**config.mk**
```make
export PLATFORM = ihp-sg13g2
export DESIGN_NAME = periph_bus_ctrl
export DESIGN_NICKNAME = d
export VERILOG_FILES = /design/src/rtl/periph_bus_pkg.sv /design/src/rtl/periph_bus_ctrl_bus_wait_timer.sv /design/src/rtl/periph_bus_ctrl.sv
export SDC_FILE = /design/constraint.sdc
export NUM_CORES = 1
export LEC_CHECK = 0
export BUFFER_PORTS_ARGS = -buffer_cell sg13g2_buf_4
export CAP_MARGIN = 0
export CORE_ASPECT_RATIO = 2
export CORE_MARGIN = 20
export CORE_UTILIZATION = 30
export CTS_BUF_LIST = sg13g2_buf_8
export CTS_CLUSTER_DIAMETER = 80
export CTS_CLUSTER_SIZE = 4
export DETAILED_ROUTE_END_ITERATION = 8
export PLACE_DENSITY_LB_ADDON = 0.2
export SYNTH_ARGS = -nofsm -noshare
export SYNTH_HDL_FRONTEND = slang
export SYNTH_HIERARCHICAL = 1
export SYNTH_SLANG_ARGS = --single-unit
```
**constraint.sdc**
```tcl
create_clock -name clk -period 1.97 [get_ports clk]
set_clock_uncertainty 0.05 [all_clocks]
set_input_delay 0.197 -clock clk [delete_from_list [all_inputs] [get_ports clk]]
set_output_delay 0.197 -clock clk [all_outputs]
set_load 0.02 [all_outputs]
```
**src/rtl/periph_bus_pkg.sv**
```systemverilog
// periph_bus_pkg: shared definitions for the peripheral bus sequencer.
//   - region codes decoded from addr[15:12]
//   - sequencer state encoding (exposed on dbg_state)
//   - counter widths and small decode helpers
package periph_bus_pkg;

  localparam logic [3:0] REG_RAM   = 4'h8;
  localparam logic [3:0] REG_GFX   = 4'h9;
  localparam logic [3:0] REG_AUDIO = 4'hA;
  localparam logic [3:0] REG_SPART = 4'hB;
  localparam logic [3:0] REG_PS2   = 4'hC;

  // Wait-state values are 4 bits; the shared timer is 8 bits so it can
  // also hold the ack timeout.
  localparam int WS_W  = 4;
  localparam int TMR_W = 8;

  typedef enum logic [2:0] {
    ST_IDLE    = 3'd0,
    ST_SETUP   = 3'd1,
    ST_WAIT    = 3'd2,
    ST_ACKWAIT = 3'd3,
    ST_DONE    = 3'd4
  } bus_state_e;

  function automatic logic region_mapped(input logic [3:0] code);
    return (code >= REG_RAM) && (code <= REG_PS2);
  endfunction

  function automatic logic region_is_ack(input logic [3:0] code);
    return (code == REG_SPART) || (code == REG_PS2);
  endfunction

  // Bit order: {ps2, spart, audio, graphics, ram}
  function automatic logic [4:0] region_onehot(input logic [3:0] code);
    logic [4:0] oh;
    oh = 5'b0;
    case (code)
      REG_RAM:   oh = 5'b00001;
      REG_GFX:   oh = 5'b00010;
      REG_AUDIO: oh = 5'b00100;
      REG_SPART: oh = 5'b01000;
      REG_PS2:   oh = 5'b10000;
      default:   oh = 5'b00000;
    endcase
    return oh;
  endfunction

endpackage

```
**src/rtl/periph_bus_ctrl_bus_wait_timer.sv**
```systemverilog
// bus_wait_timer: loadable down-counter shared by wait-state counting and
// the ack timeout.
//   clk, rst  : clock, asynchronous active-high reset
//   load      : load load_val (takes priority over dec)
//   load_val  : value to load
//   dec       : decrement by one, saturating at zero
//   done      : count currently equals 1, i.e. this is the last counted cycle
module bus_wait_timer
  import periph_bus_pkg::*;
#(
  parameter int W = TMR_W
) (
  input  logic         clk,
  input  logic         rst,
  input  logic         load,
  input  logic [W-1:0] load_val,
  input  logic         dec,
  output logic         done
);

  logic [W-1:0] cnt_q;
  logic [W-1:0] cnt_d;

  always_comb begin
    cnt_d = cnt_q;
    if (load) begin
      cnt_d = load_val;
    end else if (dec && (cnt_q != '0)) begin
      cnt_d = cnt_q - 1'b1;
    end
  end

  always_ff @(posedge clk or posedge rst) begin
    if (rst) begin
      cnt_q <= '0;
    end else begin
      cnt_q <= cnt_d;
    end
  end

  assign done = (cnt_q == W'(1));

endmodule

```
**src/rtl/periph_bus_ctrl.sv**
```systemverilog
// periph_bus_ctrl: sequencer between the CPU memory port and the shared
// 16-bit peripheral DataBus.
//
// Ports:
//   clk, rst                 : clock, asynchronous active-high reset
//   req_read, req_write      : CPU request levels, sampled only in IDLE
//   addr, wdata              : CPU address / write data
//   rdata, ready, bus_err    : response; ready is a one-cycle pulse
//   bus_addr, bus_wdata      : registered address nibble / write data
//   bus_rd, bus_wr           : registered strobes
//   bus_rdata, periph_ack    : peripheral read data / ack (SPART, PS2)
//   cs_*                     : registered one-hot chip selects
//   dbg_state                : current sequencer state (bus_state_e)
//
// Optional feature: define BUS_TIMEOUT_EN to abort an ACKWAIT that sees no
// ack within TIMEOUT_CYC cycles (bus_err=1, rdata=0).
//
// Handshake: a request is taken when exactly one of req_read/req_write is
// high in IDLE; completion is the single cycle in which ready=1, with rdata
// and bus_err valid only in that cycle. No backpressure exists on ready.
module periph_bus_ctrl
  import periph_bus_pkg::*;
#(
  parameter int WS_RAM      = 0,
  parameter int WS_GFX      = 1,
  parameter int WS_AUDIO    = 2,
  parameter int TIMEOUT_CYC = 64
) (
  input  logic        clk,
  input  logic        rst,
  input  logic        req_read,
  input  logic        req_write,
  input  logic [15:0] addr,
  input  logic [15:0] wdata,
  output logic [15:0] rdata,
  output logic        ready,
  output logic        bus_err,
  output logic [3:0]  bus_addr,
  output logic [15:0] bus_wdata,
  output logic        bus_rd,
  output logic        bus_wr,
  input  logic [15:0] bus_rdata,
  input  logic        periph_ack,
  output logic        cs_ram,
  output logic        cs_graphics,
  output logic        cs_audio,
  output logic        cs_spart,
  output logic        cs_ps2,
  output logic [2:0]  dbg_state
);

  bus_state_e  state_q, state_d;
  logic [3:0]  region_q, region_d;
  logic        rd_q, rd_d;
  logic [3:0]  bus_addr_q, bus_addr_d;
  logic [15:0] bus_wdata_q, bus_wdata_d;
  logic [15:0] rdata_q, rdata_d;
  logic [4:0]  cs_q, cs_d;
  logic        bus_rd_q, bus_rd_d;
  logic        bus_wr_q, bus_wr_d;
  logic        ready_q, ready_d;
  logic        err_q, err_d;

  logic              tmr_load;
  logic              tmr_dec;
  logic              tmr_done;
  logic [TMR_W-1:0]  tmr_val;
  logic              active_d;

  logic unused_addr_bits;
  assign unused_addr_bits = ^addr[11:4];

  // Value loaded in SETUP: wait states for counted regions, the timeout
  // budget for ack regions.
  always_comb begin
    tmr_val = '0;
    case (region_q)
      REG_RAM:   tmr_val = TMR_W'(WS_RAM);
      REG_GFX:   tmr_val = TMR_W'(WS_GFX);
      REG_AUDIO: tmr_val = TMR_W'(WS_AUDIO);
      REG_SPART: tmr_val = TMR_W'(TIMEOUT_CYC);
      REG_PS2:   tmr_val = TMR_W'(TIMEOUT_CYC);
      default:   tmr_val = '0;
    endcase
  end

  bus_wait_timer #(.W(TMR_W)) u_timer (
    .clk      (clk),
    .rst      (rst),
    .load     (tmr_load),
    .load_val (tmr_val),
    .dec      (tmr_dec),
    .done     (tmr_done)
  );

  always_comb begin
    state_d     = state_q;
    region_d    = region_q;
    rd_d        = rd_q;
    bus_addr_d  = bus_addr_q;
    bus_wdata_d = bus_wdata_q;
    rdata_d     = rdata_q;
    err_d       = 1'b0;
    tmr_load    = 1'b0;
    tmr_dec     = 1'b0;

    case (state_q)
      ST_IDLE: begin
        if (req_read || req_write) begin
          if ((req_read && req_write) || !region_mapped(addr[15:12])) begin
            state_d = ST_DONE;
            err_d   = 1'b1;
            rdata_d = '0;
          end else begin
            state_d     = ST_SETUP;
            region_d    = addr[15:12];
            rd_d        = req_read;
            bus_addr_d  = addr[3:0];
            bus_wdata_d = wdata;
          end
        end
      end
      ST_SETUP: begin
        // periph_ack is deliberately not looked at here.
        tmr_load = 1'b1;
        if (region_is_ack(region_q)) begin
          state_d = ST_ACKWAIT;
        end else if (tmr_val == '0) begin
          state_d = ST_DONE;
          if (rd_q) rdata_d = bus_rdata;
        end else begin
          state_d = ST_WAIT;
        end
      end
      ST_WAIT: begin
        tmr_dec = 1'b1;
        if (tmr_done) begin
          state_d = ST_DONE;
          if (rd_q) rdata_d = bus_rdata;
        end
      end
      ST_ACKWAIT: begin
        tmr_dec = 1'b1;
        if (periph_ack) begin
          state_d = ST_DONE;
          if (rd_q) rdata_d = bus_rdata;
        end
`ifdef BUS_TIMEOUT_EN
        else if (tmr_done) begin
          state_d = ST_DONE;
          err_d   = 1'b1;
          rdata_d = '0;
        end
`endif
      end
      ST_DONE: begin
        state_d = ST_IDLE;
      end
      default: begin
        state_d = ST_IDLE;
      end
    endcase

    // Outputs are registered from the next state so they change only on
    // the clock edge and line up with the state they belong to.
    active_d = (state_d == ST_SETUP) || (state_d == ST_WAIT) ||
               (state_d == ST_ACKWAIT);
    cs_d     = active_d ? region_onehot(region_d) : 5'b0;
    bus_rd_d = active_d && rd_d;
    bus_wr_d = active_d && !rd_d;
    ready_d  = (state_d == ST_DONE);
  end

  always_ff @(posedge clk or posedge rst) begin
    if (rst) begin
      state_q     <= ST_IDLE;
      region_q    <= '0;
      rd_q        <= 1'b0;
      bus_addr_q  <= '0;
      bus_wdata_q <= '0;
      rdata_q     <= '0;
      cs_q        <= '0;
      bus_rd_q    <= 1'b0;
      bus_wr_q    <= 1'b0;
      ready_q     <= 1'b0;
      err_q       <= 1'b0;
    end else begin
      state_q     <= state_d;
      region_q    <= region_d;
      rd_q        <= rd_d;
      bus_addr_q  <= bus_addr_d;
      bus_wdata_q <= bus_wdata_d;
      rdata_q     <= rdata_d;
      cs_q        <= cs_d;
      bus_rd_q    <= bus_rd_d;
      bus_wr_q    <= bus_wr_d;
      ready_q     <= ready_d;
      err_q       <= err_d;
    end
  end

  assign rdata       = rdata_q;
  assign ready       = ready_q;
  assign bus_err     = err_q;
  assign bus_addr    = bus_addr_q;
  assign bus_wdata   = bus_wdata_q;
  assign bus_rd      = bus_rd_q;
  assign bus_wr      = bus_wr_q;
  assign cs_ram      = cs_q[0];
  assign cs_graphics = cs_q[1];
  assign cs_audio    = cs_q[2];
  assign cs_spart    = cs_q[3];
  assign cs_ps2      = cs_q[4];
  assign dbg_state   = state_q;

endmodule

```
==> key figures, run 1 <==
Floorplanning
  • Well Taps: 0
  • Die width: 132 µm
  • IO Pins: 101
  • Rows: 47
  • Core ar.: 16,300 µm²
  • Die H: 224 µm
  • Die ar.: ~30,000 µm²
  • Initial Util: 31.1%

STA
  • Fin. Hold Viols: 0
  • Max-fanout violation count: 1
  • Worst-margin pin slew: 0.268 ns
  • WHS: 0.110 ns
  • Slew Limit Fails: 0
  • # setup viols final: 0
  • Period utilisation layout: 78.8%
  • Relative slew slack: 89.3%
  • Final worst setup slack: 0.418 ns
  • Setup TNS: 0 ns
  • Max frequency: 644 MHz
  • Post-route minimum period: 1.55 ns
  • RSZ-0062 raised after global routing: false

Power and ir drop
  • Lkg Pwr: 631 nW
  • Total power: around 5.3 mW
  • Worst vdd ir: 7.99 mV
  • Cell area power density: between 700 and 800 nW/µm²

Placed design
  • Place WS: 0.327 ns
  • DP Area: 6470 µm²
  • Routability cong.: 0.534
  • # port buffers: a little over 90
  • Dpl hpwl: around 8800 µm

Routing
  • Vias per cell: 5.48
  • # DRC: 0
  • Via count: 2,067
  • Post-Route WL: 10,800 µm
  • Post-route ant nets: 0
  • DRT iter0 DRCs: 88
  • Drt wl/cell: roughly 29 µm
  • First drt pass iteration count: 4

Worst hold path
  • Hold Path Origin: addr[13]
  • Hold Path Class: primary input to register

CTS
  • H-tree level count: 4
  • Clock Latency Late Sink: 0.22 ns
  • Resize count post-CTS: 0
  • CTS Root Cell: buf_8
  • Hold Buf Count CTS: 0
  • Clk sinks: 60
  • Max Root-Sink Buffers: 2
  • Setup repair bufs after CTS: 0
  • CTS tree: built
  • Reg clk slew, reported paths: 0.03 ns
  • CTS Buf Count: 17

Global route
  • Largest net degree at the start of global routing: 17
  • Global-route wire length before repair: 16,500 µm
  • GRT Overall Usage: roughly 5.3%
  • Vias in the first global route: 2,234
  • Grt total ovfl: 0
  • Antenna violations before repair: 0

Setup path
  • Kind of critical path: register to register
  • CP Capture Type: register
  • FF-to-FF Start: u_timer/cnt_q[1]
  • CP max FO: 8
  • Crit. Startpoint: u_timer/cnt_q[1]
  • Data required, critical path: 2.02 ns
  • CP arrival: between 1.5 and 2 ns
  • Worst setup SP type: register

Final layout
  • Diode count: 0
  • Synth-to-layout area growth: 36.1%
  • Most frequent cells in the layout: buf_4 (92), dfrbpq_1 (60), mux2_1 (34)
  • Nets: 428
  • Number of fill cells in the layout: 1,033
  • Most common cell after layout, fill and taps aside: buf_4
  • Design area: between 6000 and 7000 µm²
  • Share of layout cells above drive strength 1: 34.0%

Logic synthesis
  • Synth Flop Type: dfrbpq_1
  • Syn Inst Count: about 250
  • Syn_area_per_cell: between 20 and 25 µm²
  • Sequential area share after synthesis: 58.0%
  • Synthesized cell area: between 5000 and 6000 µm²
  • Syn. warnings: 4
  • FF+latch count, synth: 60
  • Netlist cell types: 30

Status
  • Status: finished, violations left
  • Failing checks: fanout limit

Flow run
  • Max cap viols: 0
flip-flops by register name (all words and copies together), names as in the netlist:
register,count
rd_q,1
bus_addr,4
cs_q,5
bus_wr,1
region_q,4
dbg_state,2
rdata,16
bus_wdata,16
bus_err,1
ready,1
u_timer/cnt_q,8
bus_rd,1
Yosys cell counts (all sizes together) (2+ instances only):
cell type	count	area share, %
o21ai	20	3.6
nor2	13	2.1
nand2b	10	1.9
dfrbpq	60	58
or3	3	0.75
nor2b	8	1.4
nand4	5	1.1
a22oi	6	1.3
nor4	3	1.1
nor3	8	1.7
a21oi	6	1.1
or2	3	0.54
nand3	2	0.36
and2	17	3.0
inv	12	1.3
mux2	41	15
and3	2	0.50
nand2	17	2.4
buf	9	2.2
cells by family (layout without fill, tap and decap cells):
kind of cell | Yosys count | count (layout) | synth area share [%]
compound gates | 32 | 32 | 5.94
buf+inv | 22 | 147 | 3.76
flops | 60 | 60 | 58.0
mux | 41 | 41 | 14.9
other cells | 1 | 5 | 0.143
simple gates | 92 | 92 | 17.2
power by group:
group	internal (mW)	total, mW	switching, mW
sequential	2.34	2.56	0.211
clock	0.631	0.970	0.338
combinational	0.961	1.77	0.808
total	3.94	5.29	1.36
path summary, 6_finish.rpt:
check	end	slack, ns	cells after the start
min in group asynchronous	bus_err	0.30	2
hold reg to reg	rdata[9]	0.27	1
hold / removal	cs_q[3]	0.11	3
setup reg to reg	rdata[14]	0.42	7
max in group asynchronous	bus_wdata[5]	1.12	4
setup / recovery	rdata[14]	0.42	7
routing by layer:
| metal | share of wire, % | wire, µm | track usage (%) |
|---|---|---|---|
| Metal2 | 57 | 6100 | 13.8 |
| Metal3 | 43 | 4640 | 8.01 |
| Metal4 | 0.47 | 51 | 0 |
| Metal5 | 0 | 0 | 0 |
through the flow:
stage	util, %	instances
floorplan	-	252
global placement	39.7	356
detailed placement	39.7	356
CTS	42.3	377
global route	42.3	377
finish	42.3	377
cell type report:
type | instances | area (µm²) | area share, %
clock buffers | 17 | 401 | 5.82
clock inverters | 4 | 21.8 | 0.316
inverters | 12 | 65.3 | 0.947
multi-input cells | 165 | 1930 | 28.0
flip-flops and latches | 60 | 2940 | 42.6
tie cells | 5 | 36.3 | 0.526
repair buffers | 114 | 1500 | 21.8
worst max-delay path: stages (launching register included):
cell,delay (ns)
dfrbpq_1,0.22
nor3_1,0.20
and3_1,0.18
mux2_1,0.13
nor2_1,0.05
nor4_2,0.19
buf_2,0.21
mux2_2,0.20
Note: power is estimated with default switching activity, not from simulation.
==> run 2: changes to the inputs <==
==> constraint.sdc (replaced) <==
create_clock -name clk -period 1.4 [get_ports clk]
set_clock_uncertainty 0.05 [all_clocks]
set_input_delay 0.14 -clock clk [delete_from_list [all_inputs] [get_ports clk]]
set_output_delay 0.14 -clock clk [all_outputs]
set_load 0.02 [all_outputs]
==> key figures, run 2 (synthesized netlist as in run 1, its figures left out) <==
Routing
  • Drt wl/cell: 27.6 µm (-3.7%)
  • Vias per cell: 5.49 (+0.18%)
  • Via count: 2,230 (+7.9%)
  • First drt pass iteration count: 4 (unchanged)
  • DRT iter0 DRCs: 119 (+35%)
  • # DRC: 0 (unchanged)
  • Post-Route WL: 11,200 µm (+3.7%)
  • Post-route ant nets: 0 (unchanged)

Worst hold path
  • Hold Path Class: primary input to register

Global route
  • GR Util Metal3: 8.30% (+0.30 points)
  • GR Util Metal4: 0% (unchanged)
  • Grt total ovfl: 0 (unchanged)
  • Vias in the first global route: 2,388 (+6.9%)
  • GRT Overall Usage: 5.52% (+0.25 points)
  • Largest net degree at the start of global routing: 17 (unchanged)
  • Global-route wire length before repair: 17,200 µm (+4.6%)
  • Grt Metal2 use: 14.5% (+0.74 points)
  • Antenna violations before repair: 0 (unchanged)
  • Gr busiest metal: Metal2

STA
  • Max-fanout violation count: 1 (unchanged)
  • WHS: 0.0487 ns (-0.0608 ns)
  • Max frequency: 732 MHz (+14%)
  • Worst-margin pin slew: 0.229 ns (-0.0391 ns)
  • RSZ-0062 raised after global routing: true
  • Final worst setup slack: 0.0342 ns (-0.384 ns)
  • Slew Limit Fails: 0 (unchanged)
  • Period utilisation layout: 97.6% (+19 points)
  • Relative slew slack: 90.9% (+1.6 points)
  • Fin. Hold Viols: 0 (unchanged)
  • Post-route minimum period: 1.37 ns (-0.186 ns)
  • # setup viols final: 0 (unchanged)

CTS
  • Clk sinks: 60 (unchanged)
  • Reg clk slew, reported paths: 0.03 ns (about the same)
  • CTS tree: built
  • Clock Latency Late Sink: 0.23 ns (about the same)
  • CTS Buf Count: 17 (unchanged)
  • CTS Root Cell: buf_8
  • Max Root-Sink Buffers: 2 (unchanged)
  • H-tree level count: 4 (unchanged)

Power and ir drop
  • Cell area power density: 1070 nW/µm² (+40%)
  • Worst vdd ir: 9.15 mV (+15%)
  • Lkg Pwr: 619 nW (-1.9%)
  • Total power: 7.71 mW (+46%)

Status
  • Failing checks: fanout limit
  • Status: finished, violations left

Setup path
  • Kind of critical path: register to register
  • CP max FO: 8 (unchanged)
  • R2R setup slack: 0.03 ns (-0.38 ns)
  • Data required, critical path: 1.46 ns (-0.56 ns)
  • CP arrival: 1.42 ns (-0.19 ns)
  • CP Capture Type: register
  • Worst setup SP type: register

Flow run
  • Max cap viols: 0 (unchanged)

Floorplanning
  • Well Taps: 0 (unchanged)
  • Core ar.: 16,300 µm² (unchanged)
  • Rows: 47 (unchanged)
  • Die ar.: 29,500 µm² (unchanged)
  • Initial Util: 31.1% (unchanged)
  • IO Pins: 101 (unchanged)
  • Die width: 132 µm (unchanged)
  • Die H: 224 µm (unchanged)

Final layout
  • Share of layout cells above drive strength 1: 34.0% (+0.038 points)
  • Design area: 7190 µm² (+4.2%)
  • Diode count: 0 (unchanged)
  • Nets: 447 (+4.4%)
  • Most frequent cells in the layout: buf_4 (93), dfrbpq_1 (58), mux2_1 (34)
  • Synth-to-layout area growth: 41.9%
  • Most common cell after layout, fill and taps aside: buf_4

Placed design
  • # port buffers: 92 (unchanged)
  • Dpl hpwl: 9040 µm (+2.7%)
  • Routability cong.: 0.532 (-0.37%)
  • Place WS: 0.00279 ns (-0.324 ns)
  • DP Area: 6670 µm² (+3.1%)
## run 2: cell count changes in the layout (fill, tap and decap cells not counted), sizes merged
| cell | change |
|---|---|
| buf | +19 |
| inv | +10 |
## run 2: timing repair
item / in CTS / in global routing
setup buffers: 0 / 2
setup endpoints to repair: 1 / 20
hold buffers: 0 / 0
gates resized for setup: 1 / 3
## run 2: path summary, 6_finish.rpt
kind | start | end | depth (start not counted)
setup / recovery | u_timer/cnt_q[6] | rdata[13] | 8
hold / removal | addr[12] | region_q[0] | 3
setup reg to reg | u_timer/cnt_q[6] | rdata[13] | 8
hold reg to reg | bus_wdata[10] | bus_wdata[10] | 1
max in group asynchronous | rst | rdata[15] | 4
min in group asynchronous | rst | region_q[0] | 2
## run 2: final cells by class
class,instances,area [µm²]
Sequential cell,60,2940
Tie cell,5,36.3
Fill cell,1000,9100
Multi-Input combinational cell,165,1940
Clock inverter,14,76.2
Clock buffer,17,401
Inverter,12,65.3
Timing Repair Buffer,133,1730
## run 2: metrics by stage
step	utilization (%)	std cells	TNS [ns]
3_3_place_gp	41.0	373	0
4_1_cts	43.9	404	0
6_report	44.1	406	0
5_1_grt	44.1	406	-0.250
2_1_floorplan	-	252	-1.52
3_5_place_dp	41.0	373	0
## run 2: where the power goes
part / internal (mW) / switching (mW)
clock: 0.911 / 0.538
combinational: 1.48 / 1.20
sequential: 3.30 / 0.274
total: 5.69 / 2.02
## run 2: worst max-delay path, cell delays in order (launching register included)
cell and delay (ns):
dfrbpq_2 0.20, nor4_2 0.17, and3_1 0.17, mux2_1 0.12, nor2_2 0.04, nor4_2 0.12, buf_2 0.12, buf_8 0.08
mux2_2 0.17
## run 2: metal layers
metal,part of all wire [%],wire length [µm],up-vias
Metal5,0,0,-
Metal4,1.7,189,0
Metal3,42,4720,28
Metal2,56,6280,1001
Metal1,-,-,1201
